[config.mk]
export PLATFORM = asap7
export DESIGN_NAME = alu_exec_unit
export DESIGN_NICKNAME = d
export VERILOG_FILES = /design/src/rtl/alu_pkg.sv /design/src/rtl/alu_core.sv /design/src/rtl/alu_exec_unit.sv
export SDC_FILE = /design/constraint.sdc
export NUM_CORES = 1
export LEC_CHECK = 0
export BUFFER_PORTS_ARGS = -buffer_cell BUFx2_ASAP7_75t_R
export CAP_MARGIN = 20
export CORE_MARGIN = 1
export CORE_UTILIZATION = 25
export CORNER = BC
export DETAILED_ROUTE_END_ITERATION = 8
export PLACE_DENSITY_LB_ADDON = 0.25
export SLEW_MARGIN = 30
export SYNTH_ARGS = -nofsm -noshare
export SYNTH_HDL_FRONTEND = slang
export SYNTH_SLANG_ARGS = --single-unit
[constraint.sdc]
# times in ps, capacitances in fF
create_clock -name clk -period 740 [get_ports clk]
set_input_delay 74 -clock clk [delete_from_list [all_inputs] [get_ports clk]]
set_output_delay 74 -clock clk [all_outputs]
set_load 10 [all_outputs]
[src/rtl/alu_pkg.sv]
// Shared ALU encodings used by the decoder and the execute unit.
package alu_pkg;

   localparam logic [2:0] ALU_ADD = 3'b000;
   localparam logic [2:0] ALU_SUB = 3'b001;
   localparam logic [2:0] ALU_AND = 3'b010;
   localparam logic [2:0] ALU_OR  = 3'b011;
   localparam logic [2:0] ALU_SLT = 3'b101;

   localparam logic [1:0] ALUOP_ADD   = 2'b00;
   localparam logic [1:0] ALUOP_SUB   = 2'b01;
   localparam logic [1:0] ALUOP_FUNCT = 2'b10;

   function automatic logic uses_sub(logic [2:0] ctrl);
      return (ctrl == ALU_SUB) || (ctrl == ALU_SLT);
   endfunction

endpackage

[src/rtl/alu_core.sv]
// Combinational ALU: result plus zero, signed-overflow and illegal flags.
module alu_core
   import alu_pkg::*;
#(
   parameter int WIDTH = 32
) (
   input  logic [WIDTH-1:0] a_i,
   input  logic [WIDTH-1:0] b_i,
   input  logic [2:0]       ctrl_i,
   output logic [WIDTH-1:0] result_o,
   output logic             zero_o,
   output logic             ovf_o,
   output logic             err_o
);

   localparam int M = WIDTH - 1;

   logic             sub;
   logic [WIDTH-1:0] b_eff;
   logic [WIDTH-1:0] sum;
   logic             v;

   assign sub   = uses_sub(ctrl_i);
   assign b_eff = sub ? ~b_i : b_i;
   assign sum   = a_i + b_eff + {{(WIDTH-1){1'b0}}, sub};
   // Same rule covers add and sub once B has been conditionally inverted.
   assign v     = (a_i[M] == b_eff[M]) && (sum[M] != a_i[M]);

   always_comb begin
      result_o = '0;
      ovf_o    = 1'b0;
      err_o    = 1'b0;
      unique case (ctrl_i)
         ALU_ADD: begin
            result_o = sum;
            ovf_o    = v;
         end
         ALU_SUB: begin
            result_o = sum;
            ovf_o    = v;
         end
         ALU_AND: result_o = a_i & b_i;
         ALU_OR:  result_o = a_i | b_i;
         ALU_SLT: result_o = {{(WIDTH-1){1'b0}}, sum[M] ^ v};
         default: err_o = 1'b1;
      endcase
   end

   assign zero_o = (result_o == '0);

endmodule

[src/rtl/alu_exec_unit.sv]
// Handshaked execute stage: ALU core feeding a 2-entry result FIFO.
module alu_exec_unit
   import alu_pkg::*;
#(
   parameter int WIDTH = 32,
   parameter int CNT_W = 16
) (
   input  logic             clk,
   input  logic             rst_n,
   input  logic             in_valid,
   output logic             in_ready,
   input  logic [2:0]       ALUControl,
   input  logic [WIDTH-1:0] SrcA,
   input  logic [WIDTH-1:0] SrcB,
   output logic             out_valid,
   input  logic             out_ready,
   output logic [WIDTH-1:0] out_result,
   output logic             out_zero,
   output logic             out_ovf,
   output logic             out_err,
   output logic [CNT_W-1:0] ops_done
);

   logic [WIDTH-1:0] core_res;
   logic             core_zero;
   logic             core_ovf;
   logic             core_err;

   alu_core #(
      .WIDTH (WIDTH)
   ) u_core (
      .a_i      (SrcA),
      .b_i      (SrcB),
      .ctrl_i   (ALUControl),
      .result_o (core_res),
      .zero_o   (core_zero),
      .ovf_o    (core_ovf),
      .err_o    (core_err)
   );

   logic [1:0][WIDTH-1:0] res_q;
   logic [1:0]            zero_q;
   logic [1:0]            ovf_q;
   logic [1:0]            err_q;
   logic                  wr_ptr_q;
   logic                  rd_ptr_q;
   logic [1:0]            count_q;
   logic [1:0]            count_d;
   logic [CNT_W-1:0]      ops_q;
   logic                  push;
   logic                  pop;

   // Ready depends on occupancy only, so out_ready never reaches in_ready.
   assign in_ready  = (count_q != 2'd2);
   assign out_valid = (count_q != 2'd0);
   assign push      = in_valid & in_ready;
   assign pop       = out_valid & out_ready;

   always_comb begin
      count_d = count_q;
      unique case ({push, pop})
         2'b10:   count_d = count_q + 2'd1;
         2'b01:   count_d = count_q - 2'd1;
         default: count_d = count_q;
      endcase
   end

   always_ff @(posedge clk or negedge rst_n) begin
      if (!rst_n) begin
         res_q    <= '0;
         zero_q   <= '0;
         ovf_q    <= '0;
         err_q    <= '0;
         wr_ptr_q <= 1'b0;
         rd_ptr_q <= 1'b0;
         count_q  <= '0;
         ops_q    <= '0;
      end else begin
         if (push) begin
            res_q[wr_ptr_q]  <= core_res;
            zero_q[wr_ptr_q] <= core_zero;
            ovf_q[wr_ptr_q]  <= core_ovf;
            err_q[wr_ptr_q]  <= core_err;
            wr_ptr_q         <= ~wr_ptr_q;
         end
         if (pop) begin
            rd_ptr_q <= ~rd_ptr_q;
            ops_q    <= ops_q + CNT_W'(1);
         end
         count_q <= count_d;
      end
   end

   assign out_result = res_q[rd_ptr_q];
   assign out_zero   = zero_q[rd_ptr_q];
   assign out_ovf    = ovf_q[rd_ptr_q];
   assign out_err    = err_q[rd_ptr_q];
   assign ops_done   = ops_q;

endmodule
[asap7_excerpts/config.mk]
# Some lines of asap7/config.mk
# The design's config.mk overrides what is set with ?=.
export DONT_USE_CELLS          = *x1p*_ASAP7* *xp*_ASAP7*
export DONT_USE_CELLS          += SDF* ICG*
export PLACE_DENSITY ?= 0.60
export MIN_ROUTING_LAYER       ?= M2
export MIN_CLK_ROUTING_LAYER   ?= M4
export MAX_ROUTING_LAYER       ?= M7
[asap7_excerpts/tech.lef]
# Some lines of asap7/lef/asap7_tech_1x_201209.lef
LAYER M2
  TYPE ROUTING ;
  DIRECTION HORIZONTAL ;
  WIDTH 0.018 ;
  PITCH 0.045 0.036 ;
END M2
LAYER M3
  TYPE ROUTING ;
  DIRECTION VERTICAL ;
  PITCH 0.036 ;
  WIDTH 0.018 ;
END M3
LAYER M4
  TYPE ROUTING ;
  DIRECTION HORIZONTAL ;
  PITCH 0.048 ;
  WIDTH 0.024 ;
END M4
LAYER M5
  TYPE ROUTING ;
  DIRECTION VERTICAL ;
  PITCH 0.048 ;
  WIDTH 0.024 ;
END M5
LAYER M6
  TYPE ROUTING ;
  DIRECTION HORIZONTAL ;
  PITCH 0.064 ;
  WIDTH 0.032 ;
END M6
LAYER M7
  TYPE ROUTING ;
  DIRECTION VERTICAL ;
  PITCH 0.064 ;
  WIDTH 0.032 ;
  TYPE ROUTING ;
  DIRECTION VERTICAL ;
END M7
# Some lines of asap7/lef/asap7sc7p5t_28_R_1x_220121a.lef
SITE asap7sc7p5t
  CLASS CORE ;
  SIZE 0.054 BY 0.270 ;
END asap7sc7p5t
[asap7_excerpts/setRC.tcl]
# Some lines of asap7/setRC.tcl
# kohm/um and fF/um, for estimates until the routed wires are extracted.
set_layer_rc -layer M2 -resistance 4.62311E-02 -capacitance 1.84542E-01
set_layer_rc -layer M3 -resistance 3.63251E-02 -capacitance 1.53955E-01
set_layer_rc -layer M4 -resistance 2.03083E-02 -capacitance 1.89434E-01
set_layer_rc -layer M5 -resistance 1.93005E-02 -capacitance 1.71593E-01
set_layer_rc -layer M6 -resistance 1.18619E-02 -capacitance 1.76146E-01
set_layer_rc -layer M7 -resistance 1.25311E-02 -capacitance 1.47030E-01
set_wire_rc -signal -resistance 3.23151E-02 -capacitance 1.73323E-01
set_wire_rc -clock -resistance 5.13971E-02 -capacitance 1.44549E-01
[asap7_excerpts/cells.lib]
/* An excerpt, not the whole library; the values are those that the flow read. Cells: for some kinds
   of gate, the type with the most total area after synthesis of run 1. It also covers part of the
   worst setup path after synthesis of run 1. Delay tables are given for some arcs of that path, cut
   to the rows and columns near its slews and loads. Of an arc's conditions, only those that set its
   delay on the path are kept. The other tables are samples, cut to their first index points. Units
   and nominal conditions, the same in each file, are given once. Everything else is left out. */
/* asap7/lib/NLDM/asap7sc7p5t_AO_RVT_FF_nldm_211120.lib.gz */
library (asap7sc7p5t_AO_RVT_FF_nldm_211120) {
  delay_model : table_lookup;
  capacitive_load_unit (1,ff);
  leakage_power_unit : "1pW";
  time_unit : "1ps";
  voltage_unit : "1V";
  nom_temperature : 0;
  nom_voltage : 0.77;
  operating_conditions (PVT_0P77V_0C) {
    process : 1;
    temperature : 0;
    voltage : 0.77;
  }
  lu_table_template (delay_template_7x7_x1) {
    variable_1 : input_net_transition;
    variable_2 : total_output_net_capacitance;
  }
  cell (AO21x1_ASAP7_75t_R) {
    area : 0.08748;
    leakage_power () {
      value : 82.0151;
    }
    pin (Y) {
      direction : output;
      function : "(A1 * A2) + (B)";
    }
    pin (A1) {
      direction : input;
      capacitance : 0.620008;
    }
    pin (A2) {
      direction : input;
      capacitance : 0.634173;
    }
    pin (B) {
      direction : input;
      capacitance : 0.634463;
    }
  }
  cell (AOI211x1_ASAP7_75t_R) {
    area : 0.17496;
    pin (Y) {
      direction : output;
      function : "(!A1 * !B * !C) + (!A2 * !B * !C)";
      timing () {
        related_pin : "A2";
        timing_sense : negative_unate;
        timing_type : combinational;
        cell_fall (delay_template_7x7_x1) {
          index_1 ("5, 10");
          index_2 ("2.88, 5.76, 11.52");
          values ( \
            "20.5179, 32.0951, 55.1416", \
            "21.8739, 33.5663, 56.4637" \
          );
        }
      }
    }
    pin (A1) {
      direction : input;
      capacitance : 0.91577;
    }
    pin (A2) {
      direction : input;
      capacitance : 0.997;
    }
    pin (B) {
      direction : input;
      capacitance : 0.975073;
    }
    pin (C) {
      direction : input;
      capacitance : 1.05968;
    }
  }
}
/* asap7/lib/NLDM/asap7sc7p5t_INVBUF_RVT_FF_nldm_220122.lib.gz */
library (asap7sc7p5t_INVBUF_RVT_FF_nldm_211120) {
  lu_table_template (delay_template_7x7_x1) {
    variable_1 : input_net_transition;
    variable_2 : total_output_net_capacitance;
  }
  cell (BUFx3_ASAP7_75t_R) {
    area : 0.08748;
    pin (Y) {
      direction : output;
      function : "A";
      timing () {
        related_pin : "A";
        timing_sense : positive_unate;
        timing_type : combinational;
        cell_fall (delay_template_7x7_x1) {
          index_1 ("5, 10, 20, 40");
          index_2 ("5.76, 11.52");
          values ( \
            "16.5021, 21.2998", \
            "18.1104, 22.91", \
            "21.196, 26.0084", \
            "26.0286, 30.9357" \
          );
        }
      }
    }
    pin (A) {
      direction : input;
      capacitance : 0.693513;
    }
  }
}
/* asap7/lib/NLDM/asap7sc7p5t_OA_RVT_FF_nldm_211120.lib.gz */
library (asap7sc7p5t_OA_RVT_FF_nldm_211120) {
  lu_table_template (delay_template_7x7_x1) {
    variable_1 : input_net_transition;
    variable_2 : total_output_net_capacitance;
  }
  cell (OA211x2_ASAP7_75t_R) {
    area : 0.11664;
    pin (Y) {
      direction : output;
      function : "(A1 * B * C) + (A2 * B * C)";
      timing () {
        related_pin : "A2";
        timing_sense : positive_unate;
        timing_type : combinational;
        cell_fall (delay_template_7x7_x1) {
          index_1 ("10, 20");
          index_2 ("1.44, 2.88");
          values ( \
            "23.5575, 26.3436", \
            "26.6167, 29.4031" \
          );
        }
      }
    }
    pin (A1) {
      direction : input;
      capacitance : 0.541166;
    }
    pin (A2) {
      direction : input;
      capacitance : 0.570419;
    }
    pin (B) {
      direction : input;
      capacitance : 0.437017;
    }
    pin (C) {
      direction : input;
      capacitance : 0.447261;
    }
  }
}
/* asap7/lib/NLDM/asap7sc7p5t_SIMPLE_RVT_FF_nldm_211120.lib.gz */
library (asap7sc7p5t_SIMPLE_RVT_FF_nldm_250407) {
  lu_table_template (delay_template_7x7) {
    variable_1 : input_net_transition;
    variable_2 : total_output_net_capacitance;
  }
  cell (AND2x4_ASAP7_75t_R) {
    area : 0.1458;
    pin (Y) {
      direction : output;
      function : "(A * B)";
      timing () {
        related_pin : "B";
        timing_sense : positive_unate;
        timing_type : combinational;
        cell_rise (delay_template_7x7) {
          index_1 ("5, 10, 20");
          index_2 ("2.88, 5.76");
          values ( \
            "14.0492, 16.5452", \
            "15.5063, 17.9984", \
            "18.0845, 20.5913" \
          );
        }
      }
    }
    pin (A) {
      direction : input;
      capacitance : 1.12829;
    }
    pin (B) {
      direction : input;
      capacitance : 1.0873;
    }
  }
  cell (FAx1_ASAP7_75t_R) {
    area : 0.20412;
    pin (CON) {
      direction : output;
      function : "(!A * !B) + (!A * !CI) + (!B * !CI)";
      timing () {
        related_pin : "CI";
        timing_sense : negative_unate;
        timing_type : combinational;
        when : "(!A * B)";
        cell_rise (delay_template_7x7) {
          index_1 ("5, 10");
          index_2 ("1.44, 2.88, 5.76, 11.52");
          values ( \
            "17.357, 24.9282, 39.8634, 69.5852", \
            "18.8075, 26.4331, 41.4159, 71.1427" \
          );
        }
      }
    }
    pin (SN) {
      direction : output;
      function : "(A * B * !CI) + (A * !B * CI) + (!A * B * CI) + (!A * !B * !CI)";
    }
    pin (A) {
      direction : input;
      capacitance : 2.04328;
    }
    pin (B) {
      direction : input;
      capacitance : 2.24198;
    }
    pin (CI) {
      direction : input;
      capacitance : 1.65129;
    }
  }
  cell (NAND2x1_ASAP7_75t_R) {
    area : 0.08748;
    cell_leakage_power : 73.0228;
    leakage_power () {
      value : 73.0228;
    }
    pin (Y) {
      direction : output;
      function : "(!A) + (!B)";
    }
    pin (A) {
      direction : input;
      capacitance : 1.07898;
    }
    pin (B) {
      direction : input;
      capacitance : 1.08055;
    }
  }
  cell (NAND2x2_ASAP7_75t_R) {
    area : 0.1458;
    pin (Y) {
      direction : output;
      function : "(!A) + (!B)";
      timing () {
        related_pin : "A";
        timing_sense : negative_unate;
        timing_type : combinational;
        cell_fall (delay_template_7x7) {
          index_1 ("10, 20");
          index_2 ("5.76, 11.52, 23.04");
          values ( \
            "11.1602, 17.0432, 28.7303", \
            "12.9205, 19.0294, 30.757" \
          );
        }
      }
    }
    pin (A) {
      direction : input;
      capacitance : 2.09909;
    }
    pin (B) {
      direction : input;
      capacitance : 2.22176;
    }
  }
  cell (OR4x1_ASAP7_75t_R) {
    area : 0.10206;
    pin (Y) {
      direction : output;
      function : "(A) + (B) + (C) + (D)";
      timing () {
        related_pin : "C";
        timing_sense : positive_unate;
        timing_type : combinational;
        cell_fall (delay_template_7x7) {
          index_1 ("40, 80");
          index_2 ("0.72, 1.44, 2.88");
          values ( \
            "30.6466, 33.6204, 38.3894", \
            "35.292, 38.3431, 43.2666" \
          );
        }
      }
    }
    pin (A) {
      direction : input;
      capacitance : 0.65693;
    }
    pin (B) {
      direction : input;
      capacitance : 0.613645;
    }
    pin (C) {
      direction : input;
      capacitance : 0.612334;
    }
    pin (D) {
      direction : input;
      capacitance : 0.630443;
    }
  }
  cell (XNOR2x2_ASAP7_75t_R) {
    area : 0.16038;
    cell_leakage_power : 154.365;
    leakage_power () {
      value : 154.365;
    }
    pin (Y) {
      direction : output;
      function : "(A * B) + (!A * !B)";
    }
    pin (A) {
      direction : input;
      capacitance : 1.08224;
    }
    pin (B) {
      direction : input;
      capacitance : 1.01434;
    }
  }
}
/* asap7/lib/NLDM/asap7sc7p5t_SEQ_RVT_FF_nldm_220123.lib */
library (asap7sc7p5t_SEQ_RVT_FF_nldm_220123) {
  power_lut_template (passive_power_template_7x1) {
    variable_1 : input_transition_time;
  }
  cell (DFFASRHQNx1_ASAP7_75t_R) {
    area : 0.37908;
    leakage_power () {
      value : 190.671;
    }
    pin (QN) {
      direction : output;
      function : "IQN";
    }
    pin (CLK) {
      direction : input;
      capacitance : 0.503152;
      internal_power () {
        when : "(!D * !RESETN * !SETN * !QN)";
        rise_power (passive_power_template_7x1) {
          index_1 ("5, 10");
          values ( \
            "0.3345, 0.32966" \
          );
        }
      }
    }
    pin (D) {
      direction : input;
      capacitance : 0.623429;
    }
    pin (RESETN) {
      direction : input;
      capacitance : 0.802909;
    }
    pin (SETN) {
      direction : input;
      capacitance : 1.16446;
    }
    ff (IQN,IQNN) {
      clear : "!SETN";
      clocked_on : "CLK";
      next_state : "!D";
      preset : "!RESETN";
    }
  }
}
# Word level (Yosys, flattened, before mapping)
# Cells that the tools add are included.
[totals]
ff_bits = 90
in_bits = 71
output_inout_bits = 53
wordCells = 64
[op_classes]
addsub = 5
n_lt_le_gt_ge = 3
n_eq_ne = 9
mux = 21
n_bitwise = 8
reduce_logical = 9
[ops]
columns = ["operator", "count"]
rows = [
  ["$mux 32", 4],
  ["$pmux 32 s4", 1],
  ["$bwmux 64", 1],
  ["$add 32x1->32", 1],
  ["$add 32x32->32", 1],
  ["$and 32x32->32", 1],
  ["$demux 32 s1", 1],
  ["$logic_not 32->1", 1],
  ["$not 32->32", 1],
  ["$or 32x32->32", 1],
  ["$add 16x1->16 const B", 1],
  ["$mux 1", 9],
  ["$bwmux 2", 3],
  ["$eq 3x2->1 const B", 2],
  ["$reduce_or 5->1", 1],
  ["$lt 1x2->1 const B", 2],
  ["$pmux 2 s2", 1],
  ["$reduce_bool 2->1", 2],
  ["$eq 3x1->1 const B", 1],
  ["$eq 3x3->1 const B", 1],
  ["$logic_not 3->1", 1],
  ["$add 2x1->2 const B", 1],
  ["$and 1x1->1", 2],
  ["$eq 2x1->1 const B", 1],
  ["other kinds (12)", 14],
]

# Depth between registers and ports, before layout
# Gate-level depths: netlist of run 1.
[depth]
depth_word = 11
mapped_depth = 19
depth_no_buf = 15

# By module
# From an unflattened synthesis of run 1, not the netlist that was laid out.
[unflattened]
hier_cells = 1445
area_unflattened_um2 = 166.037
[by_module_without_submodules]
columns = ["mod", "n_inst", "cells_each", "area_each_um2", "seq_area_each_um2"]
rows = [
  ["alu_core", 1, 1009, 102.147, 0.000],
  ["alu_exec_unit", 1, 436, 63.890, 34.117],
]

# Least setup slack after synthesis of run 1
# No wires, ideal clock.
[synth_path]
path_type = "input-to-reg"
startpoint = "input ALUControl[0]"
endpoint = "register zero_q[1]"
setup_time_ps = 14.7
arrival_ps = 520.5
required_time_ps = 725.3
slack_ps = 204.8
path_stages = 18
path_buffers = 5
cell_sequence = "BUFx6f NAND2x2 BUFx3 BUFx2 BUFx2 BUFx2 OA21x2 FAx1 AND3x4 AOI211x1 OR4x1 AO21x2 OA211x2 AOI221x1 AND5x2 AND5x2 AND2x4 AO22x2"
[synth_between]
elab_chain_cells = 11
word_cells_on_any_way = 17
cone_classes = "add/sub: 2; eq/ne: 6; mux: 3; bitwise: 1; reduce/logical: 5"
[synth_lines]
columns = ["element", "line", "text"]
rows = [
  ["from (decl)", "alu_exec_unit.sv:12", "input logic [2:0] ALUControl,"],
  ["$eq 3x1->1 or $eq 3x3->1 (tied branches)", "alu_pkg.sv:15, alu_core.sv:33", ""],
  ["$logic_or 1x1->1", "alu_pkg.sv:15", "return (ctrl == ALU_SUB) || (ctrl == ALU_SLT);"],
  ["$mux 32", "alu_core.sv:24", "assign b_eff = sub ? ~b_i : b_i;"],
  ["$add 32x32->32", "alu_core.sv:25", "assign sum = a_i + b_eff + {{(WIDTH-1){1'b0}}, sub};"],
  ["$add 32x1->32", "alu_core.sv:25", ""],
  ["$ne 1x1->1", "alu_core.sv:27", "assign v = (a_i[M] == b_eff[M]) && (sum[M] != a_i[M]);"],
  ["$logic_and 1x1->1", "alu_core.sv:27", ""],
  ["$xor 1x1->1", "alu_core.sv:44", "ALU_SLT: result_o = {{(WIDTH-1){1'b0}}, sum[M] ^ v};"],
  ["$pmux 32 s4 *", "alu_core.sv:33", "unique case (ctrl_i)"],
  ["$logic_not 32->1 *", "alu_core.sv:49", "assign zero_o = (result_o == '0);"],
  ["$bwmux 2 *", "alu_exec_unit.sv:81", "zero_q[wr_ptr_q] <= core_zero;"],
  ["to (signal, indexed assignment)", "alu_exec_unit.sv:81", ""],
  ["to (decl)", "alu_exec_unit.sv:42", "logic [1:0] zero_q;"],
]
# Mark *: on every way between the ends. The rest lies on a longest branch, timed or not.
# A chain may end at the register's enable or synchronous reset.

# Worst setup path after layout of run 1
[layout_path]
startpoint = "input ALUControl[0]"
endpoint = "register zero_q[0]"
# Same word-level chain as after synthesis.

# The excerpt's cells in the synthesized netlist of run 1
[synth_cell_usage]
columns = ["lib_cell", "count", "area_um2"]
rows = [
  ["DFFASRHQNx1", 90, 34.117],
  ["NAND2x1", 119, 10.410],
  ["XNOR2x2", 61, 9.783],
  ["AO21x1", 108, 9.448],
  ["OA211x2", 66, 7.698],
  ["OR4x1", 75, 7.654],
  ["AOI211x1", 14, 2.449],
  ["BUFx3", 5, 0.437],
  ["FAx1", 1, 0.204],
  ["AND2x4", 1, 0.146],
  ["NAND2x2", 1, 0.146],
  ["types not in the excerpt (40)", 939, 93.239],
  ["total", 1480, 175.733],
]

# Cell delays on the worst setup path before layout of run 1
# No wires, ideal clock.
[synth_path_start]
path_type = "input-to-reg"
port_arrival_ps = 74.0
[synth_arcs]
columns = ["lib_cell", "pins", "edges", "in_slew_ps", "fanout", "load_cap_fF", "arc_delay_ps", "out_arrival_ps"]
rows = [
  ["BUFx6f", "A -> Y", "rise -> rise", 0.0, 10, 9.14, 13.1, 87.1],
  ["NAND2x2", "A -> Y", "rise -> fall", 12.5, 9, 6.70, 12.6, 99.6],
  ["BUFx3", "A -> Y", "fall -> fall", 18.5, 10, 7.91, 22.5, 122.1],
  ["BUFx2", "A -> Y", "fall -> fall", 16.4, 10, 7.03, 24.6, 146.7],
  ["BUFx2", "A -> Y", "fall -> fall", 20.4, 10, 9.56, 28.8, 175.5],
  ["BUFx2", "A -> Y", "fall -> fall", 26.6, 10, 7.08, 27.4, 202.9],
  ["OA21x2", "A2 -> Y", "fall -> fall", 20.8, 1, 1.65, 21.8, 224.8],
  ["FAx1", "CI -> CON", "fall -> rise", 8.8, 4, 3.48, 29.2, 254.0],
  ["AND3x4", "A -> Y", "rise -> rise", 54.5, 2, 1.62, 27.7, 281.6],
  ["AOI211x1", "A2 -> Y", "rise -> fall", 9.4, 7, 6.99, 38.3, 319.9],
  ["OR4x1", "C -> Y", "fall -> fall", 71.5, 4, 2.49, 40.9, 360.8],
  ["AO21x2", "A1 -> Y", "fall -> fall", 19.9, 6, 5.27, 27.9, 388.7],
  ["OA211x2", "A2 -> Y", "fall -> fall", 17.4, 1, 0.95, 24.9, 413.6],
  ["AOI221x1", "C -> Y", "fall -> rise", 10.0, 3, 3.25, 20.2, 433.7],
  ["AND5x2", "A -> Y", "rise -> rise", 36.0, 1, 1.04, 28.3, 462.0],
  ["AND5x2", "D -> Y", "rise -> rise", 11.5, 1, 1.09, 29.6, 491.6],
  ["AND2x4", "B -> Y", "rise -> rise", 11.2, 2, 1.22, 14.4, 506.0],
  ["AO22x2", "B1 -> Y", "rise -> rise", 6.0, 1, 0.62, 14.5, 520.5],
]
[synth_capture]
arrival_ps = 520.5
required_time_ps = 725.3
slack_ps = 204.8

==> reports/qor.yml, run 1 <==
drive_gt1_frac: 0.3651
diodes: 0
synth_seq_cells: 90
min_to: "err_q[1]$_DFFE_PN0P_"
setup_tns_ps: 0
syn_area_um2: 175.7
grt_pass1_wl_mm: 7.249
fin_crit_sh: 0.6981
drtPass1Iterations: 4
critical_path_arrival_ps: 545
cts_buffer_depth: 2
multi_input_area_um2: 125.1
power_uw: 1436
postCtsSetupBuffers: 0
nFillCells: 3218
finalCriticalPeriod_ps: 516.6
grt_max_degree: 81
synth_comb_area_leader: "compound AO/OA/AOI/OAI gates"
synth-xor-area-share: 0.07674
row_count: 97
cts_tree: "done"
synthAdderAreaFrac: 0.01460
min_path_type: "reg -> reg"
die_area_um2: 812.9
ios: 124
synth.area.top_cells: "DFFASRHQNx1, NAND2x1, XNOR2x2, AO21x1, OA21x2"
synthCells: 1480
cts_buffers: 9
p_per_area_nw_per_um2: 7615
layout_commonest_cell: "INVx1"
clk_latency_ps: 42
syn2layout_area_growth_pct: 7.326
drc_errors: 0
grt-ovfl-total: 0
rsz0062_at_grt: "false"
cp-start-kind: "input port"
cellLeakagePower_uw: 0.1074
hold_viol: 0
synthArstFlopShare: 1.000
place_congestion: 0.5550
antenna_left: 0
routed_wl_mm: 4.836
r2r_start: "count_q[0]$_DFFE_PN0P_"
min-delay-start: "err_q[1]$_DFFE_PN0P_"
cp_max_fo: 31
reg2reg_to: "ops_done[15]$_DFFE_PN0P_"
cts.sinks: 90
setup_violations: 0
htree_levels: 3
synth_top_area_frac: 0.1941
vias: 14149
yosysWarnings: 1
post_cts_resized: 0
hold_buffers: 0
die_y_um: 28.51
grt_pass1_vias: 12427
fin_nets: 1651
yosys.area.top_type: "DFFASRHQNx1"
synth_simple_gate_area_frac: 0.2903
irDropWorstVdd_mv: 3.541
worstSetupEndpointType: "flip-flop"
grt_use_total: 0.06904
port_buffers: 123
dpl.hpwl_mm: 3.529
core_area_um2: 693.0
crit_required_ps: 768
worstMarginPinSlew_ps: 183.8
wl_per_cell_um: 2.648
most-common-layout-cells: "INVx1, BUFx2, NAND2x1"
clock_skew_ps: 2.482
path_clk_slew_ps: 14
regArea_um2: 34.12
synth_cell_types: 51
max-slew-margin-rel: 0.4256
clockRootBuffer: "BUFx8"
max_freq_ghz: 1.936
rrSetupSlack_ps: 371
dieWidth_um: 28.51
drt-initial-drc-count: 288
synth.avg_cell_area_um2: 0.1187
start_util: 0.2536
worst_r2r_path_depth: 11
synth_flop_cell: "DFFASRHQNx1"
maxSlewViolCount: 0
vias_per_cell: 7.749
worstHoldPathCells: 2
status: "completed"
criticalPathCategory: "in -> reg"
maxCapViolCount: 0
synth-seq-area-share: 0.1941
synth_compound_area_frac: 0.3304
==> metal layers <==
layer	routed length, um	vias to the layer above	part of all wire	track usage
M1	-	5405	-	-
M2	2176	8031	0.45	0.1777
M3	2194	648	0.45	0.1297
M4	386	65	0.080	0.01992
M5	78	0	0.016	0.009545
M6	0	0	0	0
M7	0	-	0	0
==> layout make-up <==
type	count	area share
Multi-Input combinational cell	1111	0.6634
Sequential cell	90	0.1809
Timing Repair Buffer	132	0.05203
Tap cell	243	0.03757
Inverter	145	0.03401
Tie cell	90	0.02087
Clock buffer	10	0.008735
Clock inverter	5	0.002474
==> kinds of logic (layout without fill, tap and decap cells) <==
logic type,after synthesis,count (layout)
xor gates and xnor gates,84,84
adders and majority gates,19,19
other,1,90
DFF,90,90
and+or+nand+nor,538,538
AOI/OAI and AO/OA,470,470
buffers and inverters,278,292
==> synthesized netlist by cell type, drive strengths merged (8+ instances only) <==
cell type  count
AOI22         10
AO32          13
OR2           25
OA21          91
AOI221         9
AO221         28
AOI211        14
AND5           8
XOR2          23
OA31          12
BUF          133
OR3           40
AO21         110
OR4           75
DFFASRHQN     90
AND2          92
AO211         21
NAND2        120
INV          145
AO22          13
AOI21         26
MAJ           18
XNOR2         61
NOR2          58
AND3          54
NAND3         10
OA211         66
OAI21         37
AND4          43
==> state kept, by name, summed over array words and instances, names as in the netlist <==
signal	cells
ovf_q	2
rd_ptr_q	1
ops_done	16
res_q	64
zero_q	2
wr_ptr_q	1
count_q	2
err_q	2
==> report_power, final <==
group	leakage, uW	switching, uW	internal (uW)
clock	0.00177	70.0	61.5
sequential	0.0103	62.5	287
combinational	0.0954	581	375
total	0.107	713	723
==> metrics by stage <==
step | hold WS [ps] | area (um^2) | cells | utilization | worst slack [ps]
final | 47.55 | 188.6 | 1826 | 0.2722 | 223.4
after global routing | 49.08 | 188.6 | 1826 | 0.2722 | 208.1
after CTS | 47.89 | 188.6 | 1826 | 0.2722 | 209.2
after detailed placement | 47.45 | 186.5 | 1811 | 0.2691 | 163.7
after global placement | 47.42 | 186.5 | 1811 | 0.2691 | 168.7
after floorplan | 46.18 | 179.6 | 1569 | - | 204.8
==> worst max-delay path, stage by stage <==
cell and delay, ps:
BUFx2 45, AND2x2 23, BUFx3 31, XNOR2x2 36
FAx1 33, AND3x4 29, AOI211x1 43, OR4x1 45
AO21x2 31, OA211x2 27, AOI221x1 23, AND5x2 30
AND5x2 30, AND2x4 15, AO22x2 15
==> how the worst max path moves through the flow <==
stage | startpoint | to
after global placement | ALUControl[1] | zero_q[0]$_DFFE_PN0P_
after global routing | ALUControl[0] | zero_q[1]$_DFFE_PN0P_
final | ALUControl[0] | zero_q[0]$_DFFE_PN0P_
after detailed placement | ALUControl[1] | zero_q[0]$_DFFE_PN0P_
after floorplan | ALUControl[0] | zero_q[1]$_DFFE_PN0P_
after CTS | ALUControl[1] | zero_q[0]$_DFFE_PN0P_
Note: power is estimated with default switching activity, not from simulation.
==> run 2: changes to the inputs <==
Clock period 740 ps to 530 ps, I/O delays scaled along.
==> run 2 against run 1 <==
Effect of this change: clock skew is 0.091 ps higher; critical endpoint is now zero_q[1]$_DFFE_PN0P_; sequential share of layout area is 0.14 points lower; die area stayed put.
==> reports/qor.yml, run 2 (synthesis results as in run 1) <==
status: "completed"
drtPass1Iterations: 4
routed_wl_mm: 4.857
finalCriticalPeriod_ps: 432.0
maxSlewViolCount: 0
slowest_delay_ps: 46
dieWidth_um: 28.51
antenna_left: 0
post_cts_resized: 0
path_common_cell: "AND5x2"
fin_nets: 1658
wl_m3_mm: 2.197
worst_r2r_path_depth: 11
wl_m4_um: 407
worstMarginPinSlew_ps: 194.9
maxCapViolCount: 0
diodes: 0
clock_skew_ps: 2.572
path_clk_slew_ps: 15
min_to: "count_q[1]$_DFFE_PN0P_"
slowest_stage: "OR4x1"
syn2layout_area_growth_pct: 8.147
clockRootBuffer: "BUFx8"
fin_crit_sh: 0.8150
htree_levels: 3
die_y_um: 28.51
grt_pass1_vias: 12477
max-slew-margin-rel: 0.3909
place_inst: 1816
clk_latency_ps: 42
port_buffers: 123
most-common-layout-cells: "INVx1, BUFx2, NAND2x1"
layout_commonest_cell: "INVx1"
min_path_type: "in -> reg"
dpl.hpwl_mm: 3.593
largest_register_ffs: 64
cts_buffers: 9
reg2reg_to: "ops_done[15]$_DFFE_PN0P_"
critical_path_arrival_ps: 460
row_count: 97
criticalPathCategory: "in -> reg"
r2r_start: "count_q[0]$_DFFE_PN0P_"
start_util: 0.2536
vias_per_cell: 7.850
grt_use_total: 0.06908
rsz0062_at_grt: "false"
grt_max_degree: 72
cts.sinks: 90
drive_gt1_frac: 0.3683
place_congestion: 0.5573
vias: 14396
grt_pass1_wl_mm: 7.236
cts_buffer_depth: 2
rrSetupSlack_ps: 162
setup_tns_ps: 0
die_area_um2: 812.9
regMostFlops: "res_q"
critPathBufInv: 2
grt-ovfl-total: 0
crit_required_ps: 558
cellLeakagePower_uw: 0.1088
worstHoldPathCells: 3
cp.depth: 15
cp_max_fo: 15
hold_buffers: 0
irDropWorstVdd_mv: 4.868
final_util: 0.2742
wl_per_cell_um: 2.648
cts_tree: "done"
path_delay_family: "simple AND/OR/NAND/NOR gates"
cp-start-kind: "input port"
drt-initial-drc-count: 405
fin_cells: 1834
wl_m2_mm: 2.142
core_area_um2: 693.0
setup_violations: 0
min-delay-start: "out_ready"
hold_viol: 0
p_per_area_nw_per_um2: 10720
ios: 124
postCtsSetupBuffers: 0
worstSetupEndpointType: "flip-flop"
path_cells: "BUFx2 > BUFx3 > NAND2x2 > OA21x2 > FAx1 > AND3x4 > AOI211x1 > OR4x1 > AO21x2 > OA211x2 > AOI221x1 > AND5x2 > AND5x2 > AND2x4 > AO22x2"
max_freq_ghz: 2.315
drc_errors: 0
run 2: worst max-delay path by stage:
stage                              from               endpoint  slack (ps)
after CTS                 ALUControl[1]  zero_q[1]$_DFFE_PN0P_         103
final                     ALUControl[0]  zero_q[1]$_DFFE_PN0P_          98
after global placement    ALUControl[1]  zero_q[0]$_DFFE_PN0P_          62
after detailed placement  ALUControl[1]  zero_q[1]$_DFFE_PN0P_          58
after floorplan           ALUControl[0]  zero_q[1]$_DFFE_PN0P_          16
after global routing      ALUControl[1]  zero_q[1]$_DFFE_PN0P_          91
run 2: tightest hold or removal path: stages:
cell,delay [ps]
BUFx2,11
INVx1,6
AO32x1,14
run 2: power by group:
part,internal (uW),switching (uW)
Sequential,400,75.8
Combinational,531,823
Clock,110,98.0
run 2: cell type report:
cell class                      count  area, um^2
Clock buffer                       12       2.114
Fill cell                        3214       502.9
Timing Repair Buffer              139       10.89
Tie cell                           90       3.937
Inverter                          145       6.415
Sequential cell                    90       34.12
Clock inverter                      4      0.3645
Multi-Input combinational cell   1111       125.1
Tap cell                          243       7.086
run 2: stage by stage:
step	hold WS [ps]	total power (uW)	worst slack (ps)	cell area, um^2
2_1_floorplan	36.10	1616	15.80	179.6
3_3_place_gp	47.43	1841	62.27	187.2
3_5_place_dp	47.29	1846	58.07	187.2
5_1_grt	27.32	2123	91.37	190.1
4_1_cts	27.50	2055	102.9	189.6
6_report	30.10	2038	98.05	190.1
run 2: layer usage:
metal,vias up,GRT usage,part of all wire
M1,5421,-,-
M2,8142,0.1773,0.44
M3,732,0.1288,0.45
M6,2,0,0
M4,97,0.01912,0.084
M7,-,0.0008844,0.0012
M5,2,0.01182,0.021
==> run 3: changes to the inputs <==
Settings changed: ABC_AREA set to 1.
Clock period 530 ps to 430 ps, I/O delays scaled along.
==> run 3 against run 2 <==
Effect of this change: clock power is 19% higher; die area fell by 21%; power increased by 15%; highest routed layer is now M5; largest cell class unchanged; utilization rose by 1.2 points; final cell count decreased by 16%; critical path depth increased by 3.
==> reports/qor.yml, run 3 <==
ios: 124
clk_latency_ps: 42
synth_most_common_cell: "NOR2x1"
grt_use_m3: 0.1196
core_area_um2: 540.4
setup_violations: 0
cts_tree: "done"
most-common-layout-cells: "NOR2x1, INVx1, BUFx2"
busiest_layer: "M2"
yosys.area.top_type: "DFFASRHQNx1"
drt-initial-drc-count: 141
fin_nets: 1431
nFillCells: 2653
synth_seq_cells: 90
syn_area_um2: 136.3
cts.sinks: 90
regMostFlops: "res_q"
cts_buffer_depth: 2
cp-start-kind: "input port"
grt-ovfl-total: 0
regArea_um2: 34.12
maxCapViolCount: 0
max-slew-margin-rel: 0.4402
use_m4: 0.01787
largest_register_ffs: 64
grt_max_degree: 60
die_area_um2: 642.5
antenna_left: 0
synth_flop_cell: "DFFASRHQNx1"
reg2reg_to: "res_q[55]$_DFFE_PN0P_"
place_inst: 1519
cp_max_fo: 10
cts_buffers: 9
layout_commonest_cell: "NOR2x1"
synthArstFlopShare: 1.000
postCtsSetupBuffers: 0
routed_wl_mm: 3.315
worstSetupEndpointType: "flip-flop"
vias_per_cell: 6.428
crit_required_ps: 464
die_y_um: 25.35
dieWidth_um: 25.35
synth.avg_cell_area_um2: 0.1171
rrSetupSlack_ps: 169
hold_buffers: 0
rsz0062_at_grt: "false"
synth_common_cells: "NOR2x1, INVx1, NAND2x1, AOI21x1, AO21x1"
critPathLaunch: "ALUControl[1]"
htree_levels: 3
criticalPathCategory: "in -> reg"
fin_cells: 1536
max_freq_ghz: 2.840
place_ws_ps: 40.73
place_congestion: 0.5552
multi_input_area_um2: 90.08
dpl.hpwl_mm: 2.745
worstMarginPinSlew_ps: 179.1
synth.area.top_cells: "DFFASRHQNx1, NOR2x1, AOI21x1, OAI21x1, XOR2x2"
fin_crit_sh: 0.8190
clockRootBuffer: "BUFx8"
min_path_type: "in -> async"
syn2layout_area_growth_pct: 13.35
yosysWarnings: 1
hold_viol: 0
clock_skew_ps: 2.240
maxSlewViolCount: 0
synth_cell_types: 37
endpoint: "zero_q[1]$_DFFE_PN0P_"
grt_pass1_vias: 9188
vias: 9873
path_clk_slew_ps: 14
grt_use_total: 0.06313
port_buffers: 123
post_cts_resized: 0
synth_top_area_frac: 0.2503
cellLeakagePower_uw: 0.08441
diodes: 0
drc_errors: 0
start_util: 0.2522
status: "completed"
setup_tns_ps: 0
drtPass1Iterations: 4
grt_pass1_wl_mm: 5.106
synthCells: 1164
irDropWorstVdd_mv: 4.702
finalCriticalPeriod_ps: 352.1
p_per_area_nw_per_um2: 15220
worst_r2r_path_depth: 6
wl_per_cell_um: 2.158
synth-seq-area-share: 0.2503
grt_use_m2: 0.1580
critical_path_arrival_ps: 386
setup_slack_ps: 77.85
row_count: 86
drive_gt1_frac: 0.2610
whs_ps: 11.34
r2r_start: "count_q[1]$_DFFE_PN0P_"
-- run 3: how the worst min path moves through the flow --
stage                           start                       end  slack (ps)  cells past startpoint
4_1_cts                     out_ready   ops_done[1]$_DFFE_PN0P_          28                      3
6_report                        rst_n  ops_done[14]$_DFFE_PN0P_          11                      1
3_5_place_dp   count_q[1]$_DFFE_PN0P_    count_q[1]$_DFFE_PN0P_          47                      1
3_3_place_gp   count_q[1]$_DFFE_PN0P_    count_q[1]$_DFFE_PN0P_          47                      1
2_1_floorplan                   rst_n    count_q[0]$_DFFE_PN0P_          26                      0
5_1_grt                         rst_n  ops_done[14]$_DFFE_PN0P_          10                      1
-- run 3: stage by stage --
stage	total power, uW	util	instance area (um^2)
final	2351	0.2859	154.5
after CTS	2372	0.2853	154.2
after global routing	2448	0.2859	154.5
after floorplan	1867	-	140.2
after detailed placement	2124	0.2808	151.8
after global placement	2121	0.2808	151.8
-- run 3: routing by layer --
metal  part of all wire  wire length [um]
M4                0.065               217
M7                    0                 0
M6                    0                 0
M5                0.022                73
M3                 0.46              1510
M2                 0.46              1513
-- run 3: where the power goes --
part	switching [uW]	total (uW)	leakage, uW	internal [uW]
logic	968	1510	0.0724	538
clock network	119	247	0.00206	128
registers	108	597	0.00993	489
total	1200	2350	0.0844	1160
-- run 3: layout make-up --
type                            count  share of cell area
Clock buffer                       11             0.01284
Sequential cell                    90              0.2208
Tie cell                           90             0.02548
Inverter                          184             0.05285
Timing Repair Buffer              137             0.06974
Clock inverter                      5            0.002737
Tap cell                          172             0.03247
Multi-Input combinational cell    847              0.5830
-- run 3: cells by family after synthesis --
kind of cell / count (synthesis) / synth area share
and+or+nand+nor: 424 / 0.2921
AOI/OAI and AO/OA: 319 / 0.2517
buffers and inverters: 226 / 0.08868
DFF: 90 / 0.2503
xor gates and xnor gates: 74 / 0.08740
adders and majority gates: 30 / 0.02942
other: 1 / 0.0003209
-- run 3: worst max-delay path, cell delays in order --
cell,delay [ps]
BUFx2,12
BUFx3,25
NOR2x2,29
AOI21x1,28
FAx1,28
NAND3x1,28
OAI21x1,15
NAND2x1,18
NAND2x1,15
NAND2x1,12
NAND2x1,13
XOR2x2,23
OAI21x1,17
NOR2x1,15
NAND3x1,16
NOR2x1,13
NAND3x1,15
AOI21x1,9
